--- src/rtl/if_stage.sv ---
// Fetch stage: owns the PC and the IF/ID pipeline register. A redirect takes
// effect on the next fetch, and the instruction already in IF is kept as the delay slot.
module if_stage #(
  parameter logic [31:0] PC_RESET = 32'h0000_3000,
  parameter logic [31:0] IM_BASE  = 32'h0000_3000,
  parameter int          IM_WORDS = 1024
) (
  input  logic        clk,
  input  logic        reset,
  input  logic        stall,
  input  logic        npc_en,
  input  logic [31:0] npc_1,
  input  logic [31:0] instr_im,
  output logic [31:0] pc_f,
  output logic        adel_f,
  output logic [31:0] pc_1,
  output logic [31:0] pc4_1,
  output logic [31:0] instr_1,
  output logic        valid_1,
  output logic        adel_1,
  output logic [31:0] fetch_cnt
);

  // The upper bound is 33 bits wide so that IM_BASE + 4*IM_WORDS cannot wrap.
  localparam logic [32:0] IM_LIMIT = {1'b0, IM_BASE} + (33'(IM_WORDS) << 2);

  logic [31:0] pc_plus4;
  logic [31:0] pc_nxt;
  logic [31:0] pc_1_nxt;
  logic [31:0] pc4_1_nxt;
  logic [31:0] instr_1_nxt;
  logic        valid_1_nxt;
  logic        adel_1_nxt;
  logic [31:0] fetch_cnt_nxt;

  assign pc_plus4 = pc_f + 32'd4;

  // Fetch address error check, combinational on the current PC.
  always_comb begin
    adel_f = 1'b0;
    if ((pc_f[1:0] != 2'b00) || (pc_f < IM_BASE) || ({1'b0, pc_f} >= IM_LIMIT)) begin
      adel_f = 1'b1;
    end else begin
      adel_f = 1'b0;
    end
  end

  // Next-state selection for the PC, the IF/ID fields and the fetch counter.
  always_comb begin
    pc_nxt        = pc_f;
    pc_1_nxt      = pc_1;
    pc4_1_nxt     = pc4_1;
    instr_1_nxt   = instr_1;
    valid_1_nxt   = valid_1;
    adel_1_nxt    = adel_1;
    fetch_cnt_nxt = fetch_cnt;
    if (!stall) begin
      pc_nxt      = npc_en ? npc_1 : pc_plus4;
      pc_1_nxt    = pc_f;
      pc4_1_nxt   = pc_plus4;
      valid_1_nxt = 1'b1;
      adel_1_nxt  = adel_f;
      if (adel_f) begin
        instr_1_nxt = 32'h0000_0000;
      end else begin
        instr_1_nxt   = instr_im;
        fetch_cnt_nxt = fetch_cnt + 32'd1;
      end
    end else begin
      pc_nxt = pc_f;
    end
  end

  // PC and IF/ID register, with asynchronous reset.
  always_ff @(posedge clk or posedge reset) begin
    if (reset) begin
      pc_f      <= PC_RESET;
      pc_1      <= 32'h0000_0000;
      pc4_1     <= 32'h0000_0000;
      instr_1   <= 32'h0000_0000;
      valid_1   <= 1'b0;
      adel_1    <= 1'b0;
      fetch_cnt <= 32'h0000_0000;
    end else begin
      pc_f      <= pc_nxt;
      pc_1      <= pc_1_nxt;
      pc4_1     <= pc4_1_nxt;
      instr_1   <= instr_1_nxt;
      valid_1   <= valid_1_nxt;
      adel_1    <= adel_1_nxt;
      fetch_cnt <= fetch_cnt_nxt;
    end
  end

endmodule

--- config.mk ---
export PLATFORM = asap7
export DESIGN_NAME = if_stage
export DESIGN_NICKNAME = d
export VERILOG_FILES = /design/src/rtl/if_stage.sv
export SDC_FILE = /design/constraint.sdc
export NUM_CORES = 1
export LEC_CHECK = 0
export ABC_AREA = 1
export BUFFER_PORTS_ARGS = -buffer_cell BUFx2_ASAP7_75t_R
export CAP_MARGIN = 40
export CORE_ASPECT_RATIO = 1.25
export CORE_UTILIZATION = 55
export CORNER = BC
export CTS_BUF_LIST = BUFx8_ASAP7_75t_R
export DETAILED_ROUTE_END_ITERATION = 12
export GPL_TIMING_DRIVEN = 0
export PLACE_DENSITY = 0.81
export SLEW_MARGIN = 20
export SYNTH_ARGS = -nofsm -noshare
export SYNTH_HDL_FRONTEND = slang
export SYNTH_SLANG_ARGS = --single-unit
--- constraint.sdc ---
# times in ps, capacitances in fF
create_clock -name clk -period 660 [get_ports clk]
set_input_delay 33 -clock clk [delete_from_list [all_inputs] [get_ports clk]]
set_output_delay 33 -clock clk [all_outputs]
set_load 5 [all_outputs]
* Yosys cells after proc, flatten, opt, wreduce, memory -nomap -nowiden *
Index checks and enable logic that the tools add are counted.

operators by class
  multiplexer cells = 3
  bitwise gates (word level) = 2
  magnitude comparators = 2
  add/subtract/negate cells = 2
  reduce and logical (&&, ||, !) cells = 4

operator list
  operator                                                       count
  2-to-1 mux 32 bit                                              2
  adder 32 x 1 -> 32 bit (second input constant)                 1
  adder 32 x 3 -> 32 bit (second input constant)                 1
  >= comparator 32 x 15 -> 1 bit (second input constant)         1
  less-than comparator 32 x 14 -> 1 bit (second input constant)  1
  logical OR 1 bit                                               2
  NOT 1 bit                                                      2
  AND reduction 2 bit                                            1
  nonzero test 2 bit                                             1
  2-to-1 mux 1 bit                                               1

storage, ports and cells
  output and inout port bits = 163
  register bits = 162
  input port bits = 68
  word-level logic and storage cells = 20

* Logic depth before layout (Yosys ltp) *
Gate-level depths: netlist of the first run.

  depth in word-level cells = 6
  depth in mapped cells = 10
  mapped depth without buffers = 9

* Worst setup path after synthesis of the first run *
Ideal clock, no wire load.

  path type = register to register
  from = reg pc_f[3]
  to = reg pc_f[23]
  period minus slack after synthesis = 201.4 ps
  setup time = 15.1 ps
  path buffers = 0
  required time = 644.9 ps
  cell stages (with the launch flop) = 9
  data arrival time = 186.3 ps
  slack = 458.6 ps
  cells stage by stage = DFFASRHQNx1 > NOR2x2 > NAND2x2 > NOR2x2 > NAND3x1 > INVx1 > AOI21x1 > AOI21x1 > OAI21x1

between the ends
  word-level cells in the longest chain between the ends = 2

ends and longest elaborated chain
  item                    RTL line  RTL
  from (decl)             14        output logic [31:0] pc_f,
  from (signal assigned)  85        pc_f <= pc_nxt;
  adder 32 x 3 -> 32 bit  36        assign pc_plus4 = pc_f + 32'd4;
  2-to-1 mux 32 bit       58        pc_nxt = npc_en ? npc_1 : pc_plus4;

Every way passes these cells.
A chain may end at the register's enable or synchronous reset.

* Final worst setup path of the first run *
  from = reg pc_f[27]
  to = out adel_f

between the ends
  word-level cells in the longest chain between the ends = 4
  elaborated cells between the ends (all ways) = 5
  classes of those cells = order compare (2); mux (1); reduce/logical (2)

ends and longest elaborated chain
  item                                   RTL line  RTL
  less-than comparator 32 x 14 -> 1 bit  41        if ((pc_f[1:0] != 2'b00) || (pc_f < IM_BASE) || ({1'b0, pc_f} >= IM_LIMIT)) begin
  logical OR 1 bit                       41
  logical OR 1 bit *                     41
  2-to-1 mux 1 bit *                     41
  to (decl)                              15        output logic adel_f,

Mark *: on every way between the ends. The rest lies on a longest branch, timed or not.

==> metrics.cfg, run 1 <==
[run_status]
status=completed

[logic_synthesis]
ys_seq_area_share_pct=44.1
syn_avg_cell_area_um2=0.135
synthFlopType=DFFASRHQNx1
synthCells=1020
synthArstFlopShare_pct=100
synth_warnings=1
syn_area_um2=138
ys_ff_latch=160
ys_types=35

[floorplan]
design.core.area_um2=247
dieArea_um2=318
ioPinCount=231
rows=65
die_w_um=16.1
start_util_pct=55.6
die_y_um=19.7

[setup_path]
cp-end-kind=output pin
r2r-start=pc_f[3]
reg2reg_depth=8
critPathKind=register to output pin
start_kind=register
required_ps=627
timing.reg2reg.setup_slack_ps=437
worst-path-max-fanout=8
arrival_ps=203
r2r_end=pc_f[23]

[place]
gp_congestion=0.576
dpl_cell_area_um2=166
dp_cells=1541
io_buffer_count=229
place_hpwl_um=2490

[cells_and_area]
final_nets=1562
fin_cells=1637
fin_util_pct=70.8
fin_area_um2=175
diodes=0
synthToLayoutAreaGrowth_pct=27.1
layout-drive-gt1-share_pct=30.9

[run]
drv_cap=0

[clock_tree]
cts_buffer_depth=2
root_buffer=BUFx8
cts_sinks=160
cts_tree=done
clk_latency_ps=51
cts_max_level=4
cts_buffers=17
clk_pin_slew_ps=15

[timing]
drv_slew=0
setup_viol=0
slew_headroom_pct=76.3
fin_crit_ps=236
worst_slew_pin_slew_ps=75.7
fin_tns_setup_ps=0
grt_setup_unrepaired=no
period_share_pct=35.8
fmax_mhz=4240
hold_violations=0
fin_worst_skew_ps=5.64

[grt]
grt_pass1_wl_um=5170
overflow=0
grt_max_degree=50
globalRouteTotalUtil_pct=12.8
grt_pass1_vias=10100

[detailed_routing]
drt-vias-per-instance=6.42
first_iter_violations=125
drc=0
num_vias=10500
ant_nets=0
drt-total-wl_um=3280
routedWlPerCell_um=2.00
dr.pass1.iters=4

[worst_hold_path]
worst_hold_startpoint=stall
min_path_cells=4
hold_end=pc4_1[13]
worst_hold_path_type=input pin to register

[power]
peakVddDrop_v=0.00216
power_leakage_nw=81.8
p_per_area_mw_per_mm2=5170
p_total_w=0.000905

==> cell families after synthesis <==
logic type | Yosys count | synth area share [%]
xor gates and xnor gates | 29 | 3.38
other | 1 | 0.0318
AOI/OAI and AO/OA | 212 | 18.0
DFF | 160 | 44.1
buffers and inverters | 283 | 11.3
and+or+nand+nor | 335 | 23.2
==> per-stage QoR <==
stage / hold WS [ps] / worst slack, ps
2_1_floorplan: 32.5 / 211
3_3_place_gp: 35.9 / 87.0
3_5_place_dp: 37.6 / 440
4_1_cts: 0.345 / 422
5_1_grt: 2.21 / 418
6_report: 4.33 / 424
==> critical path, cell delays in order, from the launching register on <==
cell         delay [ps]
DFFASRHQNx1          39
BUFx2                25
AND4x1               28
AND4x1               26
NAND3x1               9
BUFx2                21
==> how the worst max path moves through the flow <==
stage	start	end	depth (start not counted)
2_1_floorplan	reset	pc_f[12]	1
3_3_place_gp	reset	pc_f[12]	2
3_5_place_dp	pc_f[3]	pc_f[23]	8
4_1_cts	pc_f[27]	adel_f	5
5_1_grt	pc_f[27]	adel_f	5
6_report	pc_f[27]	adel_f	5
==> routing by layer <==
metal	global-route usage, %	up-vias	wire (um)	share of wire [%]
M7	0	-	0	0
M6	0	0	0	0
M5	2.95	0	123	3.7
M4	3.91	142	386	12
M3	27.8	759	1710	52
M2	27.3	5671	1060	32
M1	-	3934	-	-
==> placed cells by master, fill, tap and decap left out, types with 4 or more instances in the layout <==
| cell | Yosys | routed |
|---|---|---|
| NAND3x1 | 8 | 8 |
| BUFx8 | 0 | 18 |
| OR4x1 | 8 | 8 |
| NAND2x1 | 96 | 96 |
| XOR2x2 | 28 | 28 |
| OAI21x1 | 55 | 55 |
| OA21x2 | 9 | 9 |
| DFFASRHQNx1 | 160 | 160 |
| AO22x1 | 12 | 12 |
| AOI21x1 | 33 | 33 |
| INVx5 | 0 | 4 |
| NOR3x1 | 6 | 6 |
| BUFx6f | 7 | 7 |
| AO21x1 | 51 | 51 |
| INVx1 | 214 | 216 |
| AND3x1 | 13 | 13 |
| TIEHIx1 | 1 | 160 |
| NAND2x2 | 8 | 8 |
| NOR2x1 | 157 | 157 |
| INVx4 | 1 | 5 |
| BUFx2 | 39 | 332 |
| INVx3 | 1 | 5 |
| BUFx4f | 10 | 10 |
| AND2x2 | 11 | 11 |
| NOR2x2 | 7 | 7 |
| AND4x1 | 17 | 17 |
| OAI22x1 | 44 | 44 |
| AO22x2 | 4 | 4 |
| BUFx3 | 9 | 9 |
==> repair_timing <==
item,4_1_cts,5_1_grt
setup buffers,0,0
endpoints found under the setup margin,0,0
hold endpoints to repair,84,0
hold buffers,64,0
resized for setup,0,0
==> Yosys cell counts (2+ instances only) <==
| cell | n | area (um^2) |
|---|---|---|
| AO22x1 | 12 | 1.57 |
| NAND3x1 | 8 | 1.28 |
| AO21x1 | 51 | 4.46 |
| AND3x1 | 13 | 1.14 |
| BUFx6f | 7 | 1.02 |
| AOI21x1 | 33 | 3.85 |
| AND2x2 | 11 | 0.962 |
| OAI21x1 | 55 | 6.42 |
| OAI22x1 | 44 | 6.42 |
| NOR2x2 | 7 | 1.02 |
| AO22x2 | 4 | 0.583 |
| INVx1 | 214 | 9.36 |
| XOR2x2 | 28 | 4.49 |
| OR4x1 | 8 | 0.816 |
| AO221x1 | 3 | 0.437 |
| DFFASRHQNx1 | 160 | 60.7 |
| BUFx3 | 9 | 0.787 |
| BUFx2 | 39 | 2.84 |
| OA21x2 | 9 | 0.919 |
| BUFx4f | 10 | 1.17 |
| NOR2x1 | 157 | 13.7 |
| AND4x1 | 17 | 1.74 |
| NAND2x2 | 8 | 1.17 |
| NAND2x1 | 96 | 8.40 |
| NAND3x2 | 2 | 0.583 |
| NOR3x1 | 6 | 0.962 |
==> layout make-up <==
class                   instances  area, um^2
inverters                     217        9.61
tie cells                     160        7.00
multi-input cells             576        61.5
plain buffers                  66        5.92
repair buffers                296        22.3
clock buffers                  18        3.15
well taps                     130        3.79
clock inverters                14        1.11
fillers                      1285        72.3
flip-flops and latches        160        60.7
==> sequential cells by signal, indices dropped and copies added (netlist names) <==
name and count:
adel_1 1, fetch_cnt 32, instr_1 32, pc4_1 30, pc_1 32, pc_f 32
valid_1 1
==> where the power goes <==
part,switching [W],internal (W)
registers,0.0000160,0.000303
logic,0.000198,0.000110
clock network,0.000144,0.000134
(Power assumes the default switching activity.)
==> run 2: changes to the inputs <==
--- a/config.mk
+++ b/config.mk
@@ -9,7 +9,7 @@
 export BUFFER_PORTS_ARGS = -buffer_cell BUFx2_ASAP7_75t_R
 export CAP_MARGIN = 40
 export CORE_ASPECT_RATIO = 1.25
-export CORE_UTILIZATION = 55
+export CORE_UTILIZATION = 52
 export CORNER = BC
 export CTS_BUF_LIST = BUFx8_ASAP7_75t_R
 export DETAILED_ROUTE_END_ITERATION = 12
==> constraint.sdc (replaced) <==
# times in ps, capacitances in fF
create_clock -name clk -period 203 [get_ports clk]
set_input_delay 10.15 -clock clk [delete_from_list [all_inputs] [get_ports clk]]
set_output_delay 10.15 -clock clk [all_outputs]
set_load 5 [all_outputs]
==> metrics.cfg, run 2 (same netlist as run 1, synthesis figures left out) <==
[clock_tree]
cts_max_level=4
cts_buffers=17
cts_sinks=160
cts_buffer_depth=2
root_buffer=BUFx8
clk_pin_slew_ps=16
cts_tree=done
clk_latency_ps=50

[detailed_routing]
drc=0
wl_m3_um=2050
num_vias=11900
routedWlPerCell_um=2.02
wl_m2_um=1120
dr.pass1.iters=4
first_iter_violations=160
drt-vias-per-instance=6.36
drt-total-wl_um=3770
ant_nets=0
m4_length_um=456

[setup_path]
critPathKind=register to output pin
crit_path_max_incr_delay_ps=41
crit_slowest_cell=DFFASRHQNx1
arrival_ps=191
cp_cell_sequence=BUFx3 > AND4x1 > AND4x1 > NAND3x1 > BUFx3
worst-path-max-fanout=5
start_kind=register
required_ps=193
cp-end-kind=output pin

[floorplan]
ioPinCount=231
start_util_pct=52.4
dieArea_um2=334
rows=67
die_y_um=20.2
die_w_um=16.6
design.core.area_um2=263

[timing]
period_share_pct=99.0
drv_slew=0
fin_worst_skew_ps=4.12
grt_setup_unrepaired=yes
fin_tns_setup_ps=0
fin_crit_ps=201
worst_slew_pin_slew_ps=81.7
setup_viol=0
fmax_mhz=4970
hold_ws_ps=1.14
slew_headroom_pct=74.5
hold_violations=0

[power]
peakVddDrop_v=0.00630
p_total_w=0.00317
p_per_area_mw_per_mm2=16300
power_leakage_nw=98.2

[run_status]
status=completed

[cells_and_area]
final_common_cell=BUFx2
fillerInstances=1196
synthToLayoutAreaGrowth_pct=41.5
fin_util_pct=74.1
layout-drive-gt1-share_pct=40.5
final_nets=1785
layout_common_cells=456 x BUFx2, 212 x INVx1, 160 x DFFASRHQNx1, 160 x TIEHIx1, 154 x NOR2x1
diodes=0

[place]
io_buffer_count=229
gp_congestion=0.574
place_hpwl_um=2560

[grt]
grt_pass1_vias=11000
globalRouteTotalUtil_pct=13.3
grt_max_degree=51
overflow=0
grt_pass1_wl_um=5700

[worst_hold_path]
worst_hold_path_type=input pin to asynchronous set/reset pin

[run]
drv_cap=0

==> run 2: changes by cell type in the layout (fill, tap and decap cells not counted), sizes merged <==
cell | previous run | this run
INV | 231 | 230
CKINVDC | 0 | 1
BUF | 380 | 603
==> run 2: worst paths after layout <==
path	endpoint	depth (start not counted)	slack, ps	from
setup / recovery	adel_f	5	2	pc_f[29]
hold / removal	instr_1[30]	5	1	reset
setup reg to reg	pc4_1[16]	8	3	pc_f[4]
hold reg to reg	valid_1	1	37	valid_1
max in group asynchronous	pc_f[12]	6	117	reset
min in group clk	instr_1[14]	6	4	instr_im[14]
==> run 2: through the flow <==
stage | instance area (um^2) | setup slack, ps | instances
after global placement | 165 | -13.8 | 1542
after global routing | 195 | -3.32 | 1864
after floorplan | 145 | 1.61 | 1179
after CTS | 186 | -0.158 | 1783
after detailed placement | 166 | -14.8 | 1545
final | 195 | 1.98 | 1864
==> run 2: layout make-up <==
| type | count | area, um^2 | share of cell area [%] |
|---|---|---|---|
| Buffer | 66 | 7.03 | 3.61 |
| Tie cell | 160 | 7.00 | 3.59 |
| Inverter | 217 | 9.68 | 4.97 |
| Clock buffer | 18 | 3.15 | 1.62 |
| Tap cell | 134 | 3.91 | 2.01 |
| Timing Repair Buffer | 519 | 40.0 | 20.5 |
| Sequential cell | 160 | 60.7 | 31.1 |
| Multi-Input combinational cell | 576 | 62.1 | 31.9 |
| Clock inverter | 14 | 1.34 | 0.689 |
==> run 2: what timing repair did <==
action | in CTS | in global routing
endpoints found under the hold margin | 129 | 0
setup buffers | 7 | 81
pin swaps | 2 | 17
hold buffers | 199 | 0
gates resized for setup | 18 | 30
setup endpoints to repair | 35 | 63
==> run 2: worst max-delay path, delay by kind of cell (launching register included) <==
family	cells	cell delay, ps
buffers and inverters	2	36
AND/OR/NAND/NOR	3	62
flip-flops	1	41
==> run 2: power breakdown <==
part | switching, W | internal [W] | total (W)
registers | 0.0000517 | 0.000985 | 0.00104
clock network | 0.000480 | 0.000439 | 0.000919
logic | 0.000701 | 0.000513 | 0.00121
==> run 2: per-layer routing <==
| metal | global-route usage, % | vias to the layer above | share of wire, % |
|---|---|---|---|
| M1 | - | 4379 | - |
| M2 | 27.5 | 6329 | 30 |
| M3 | 30.3 | 987 | 54 |
| M4 | 3.53 | 167 | 12 |
| M5 | 3.09 | 0 | 3.7 |
| M6 | 0 | 0 | 0 |
| M7 | 0 | - | 0 |
==> run 3: changes to the inputs <==
--- a/config.mk
+++ b/config.mk
@@ -5,16 +5,15 @@
 export SDC_FILE = /design/constraint.sdc
 export NUM_CORES = 1
 export LEC_CHECK = 0
-export ABC_AREA = 1
 export BUFFER_PORTS_ARGS = -buffer_cell BUFx2_ASAP7_75t_R
 export CAP_MARGIN = 40
 export CORE_ASPECT_RATIO = 1.25
-export CORE_UTILIZATION = 52
+export CORE_UTILIZATION = 51
 export CORNER = BC
 export CTS_BUF_LIST = BUFx8_ASAP7_75t_R
 export DETAILED_ROUTE_END_ITERATION = 12
 export GPL_TIMING_DRIVEN = 0
-export PLACE_DENSITY = 0.81
+export PLACE_DENSITY = 0.8
 export SLEW_MARGIN = 20
 export SYNTH_ARGS = -nofsm -noshare
 export SYNTH_HDL_FRONTEND = slang
==> metrics.cfg, run 3 <==
[timing]
slew_headroom_pct=68.0
fmax_mhz=4250
fin_ws_ps=-32.3
fin_worst_skew_ps=5.51
hold_ws_ps=2.01
hold_violations=0
worst_slew_pin_slew_ps=102
drv_slew=0
fin_crit_ps=235
grt_setup_unrepaired=yes
period_share_pct=116
setup_viol=112

[floorplan]
rows=64
die_w_um=15.9
die_y_um=19.4
ioPinCount=231
start_util_pct=51.7
design.core.area_um2=240
dieArea_um2=310

[cells_and_area]
layout_common_cells=400 x BUFx2, 167 x INVx1, 160 x DFFASRHQNx1, 160 x TIEHIx1, 67 x AO21x1
layout-drive-gt1-share_pct=47.2
final_nets=1558
diodes=0
fin_util_pct=73.6
synthToLayoutAreaGrowth_pct=42.4
final_common_cell=BUFx2
fillerInstances=1132

[detailed_routing]
wl_m3_um=1830
drt-total-wl_um=3460
wl_m2_um=1050
ant_nets=0
drt-vias-per-instance=6.67
first_iter_violations=203
routedWlPerCell_um=2.12
dr.pass1.iters=4
num_vias=10900
m4_length_um=440
drc=0
highest_layer=M5

[run]
drv_cap=0

[logic_synthesis]
synthSimpleGateAreaFrac_pct=19.5
ys_ff_latch=160
synthArstFlopShare_pct=100
synth_comb_area_leader=simple AND/OR/NAND/NOR gates
synth_warnings=1
synth_top_area_cell=DFFASRHQNx1
ys_seq_area_share_pct=48.9
synthAdderAreaFrac_pct=0
syn_avg_cell_area_um2=0.141
synth_compound_area_share_pct=16.6
yosysMostFrequentCell=INVx1
synth_xor_area_share_pct=4.68
ys_top_cells_by_area=DFFASRHQNx1 49%, INVx1 5.9%, AO21x1 4.7%, OA21x2 4.4%, XNOR2x2 4.3%
synth_common_cells=167 x INVx1, 160 x DFFASRHQNx1, 67 x AO21x1, 58 x BUFx2, 53 x OA21x2
ys_types=42
synth_top_area_share_pct=48.9
syn_area_um2=124
synthFlopType=DFFASRHQNx1
synthCells=879

[grt]
grt_pass1_vias=10200
grt_pass1_wl_um=5280
overflow=0
globalRouteTotalUtil_pct=13.5
grt_max_degree=52

[clock_tree]
cts_sinks=160
root_buffer=BUFx8
cts_buffers=17
cts_buffer_depth=2
clk_pin_slew_ps=14
clk_latency_ps=51
cts_max_level=4
cts_tree=done

[setup_path]
start_kind=register
critPathTopFamily=simple AND/OR/NAND/NOR gates
crit_path_max_incr_delay_ps=39
reg2reg_depth=8
worst-path-max-fanout=5
cp-end-kind=register
arrival_ps=279
required_ps=246
critPathBufInv=3
r2r_end=pc4_1[29]
crit_slowest_cell=DFFASRHQNx1
critPathKind=register to register
cp_cell_sequence=BUFx3 > OR3x1 > OR5x1 > BUFx6f > OR3x1 > BUFx3 > OR4x1 > OA211x2
r2r-start=pc_f[9]
timing.reg2reg.setup_slack_ps=-32

[power]
peakVddDrop_v=0.00671
power_leakage_nw=101
p_per_area_mw_per_mm2=17400
p_total_w=0.00307

[run_status]
status=finished, violations left
violations=negative setup slack

[worst_hold_path]
worst_hold_path_type=input pin to asynchronous set/reset pin

[place]
place_hpwl_um=2370
gp_congestion=0.577
io_buffer_count=229

## run 3: cell types whose count changed after synthesis, sizes merged, moves of 37 or more
cell   before  now
OAI21      55   16
NAND2     104   50
INV       217  168
OA21        9   53
OAI22      44    3
AND3       13   50
NOR2      164   22
## run 3: cells by family (layout without fill, tap and decap cells)
logic type | Yosys count | after routing
AO/OA/AOI/OAI | 187 | 187
XOR/XNOR | 36 | 36
buffers and inverters | 236 | 699
flip-flops | 160 | 160
other | 1 | 160
AND/OR/NAND/NOR | 259 | 259
## run 3: where the power goes
group          switching, W  internal, W  leakage (nW)  total (W)
clock              0.000450     0.000468          3.58   0.000918
sequential        0.0000672      0.00104          18.4    0.00111
combinational      0.000592     0.000450          78.6    0.00104
total               0.00111      0.00196           101    0.00307
## run 3: worst min-delay path, stage by stage
cell     delay (ps)
BUFx2            10
BUFx2            12
BUFx2            14
INVx4             7
BUFx16f          16
## run 3: area by class of cell
| cell class | count | area [um^2] | share of cell area [%] |
|---|---|---|---|
| Clock buffer | 20 | 3.50 | 1.98 |
| Clock inverter | 10 | 0.773 | 0.438 |
| Sequential cell | 160 | 60.7 | 34.4 |
| Tap cell | 128 | 3.73 | 2.12 |
| Buffer | 64 | 6.30 | 3.57 |
| Multi-Input combinational cell | 482 | 51.8 | 29.3 |
| Inverter | 168 | 7.45 | 4.22 |
| Timing Repair Buffer | 437 | 35.3 | 20.0 |
| Tie cell | 160 | 7.00 | 3.97 |
## run 3: repair_timing
item / CTS / global route
setup buffers: 58 / 9
pin swaps: 70 / 36
gates resized for setup: 55 / 15
gates cloned: 7 / 1
endpoints found under the hold margin: 93 / 0
hold buffers: 131 / 0
endpoints found under the setup margin: 110 / 112
## run 3: worst max path at each step
stage | end | depth (start not counted) | start
global placement | pc4_1[22] | 9 | pc_f[2]
global route | pc4_1[29] | 8 | pc_f[17]
CTS | pc4_1[27] | 8 | pc_f[2]
floorplan | pc_f[27] | 8 | pc_f[2]
finish | pc4_1[29] | 8 | pc_f[9]
detailed placement | pc4_1[22] | 8 | pc_f[4]
## run 3: metal layers
| metal | vias to the layer above | GRT usage, % |
|---|---|---|
| M3 | 922 | 29.4 |
| M2 | 5864 | 28.5 |
| M6 | 0 | 0 |
| M1 | 3923 | - |
| M7 | - | 0 |
| M5 | 0 | 3.77 |
| M4 | 157 | 3.94 |
## run 3: metrics by stage
stage | instances | area (um^2) | TNS (ps) | setup slack, ps
6_report | 1629 | 176 | -2361 | -32.3
5_1_grt | 1629 | 176 | -2603 | -35.4
4_1_cts | 1624 | 176 | -2445 | -38.8
3_5_place_dp | 1398 | 153 | -2368 | -45.9
3_3_place_gp | 1395 | 152 | -2239 | -44.9
2_1_floorplan | 1038 | 132 | -972 | -29.5
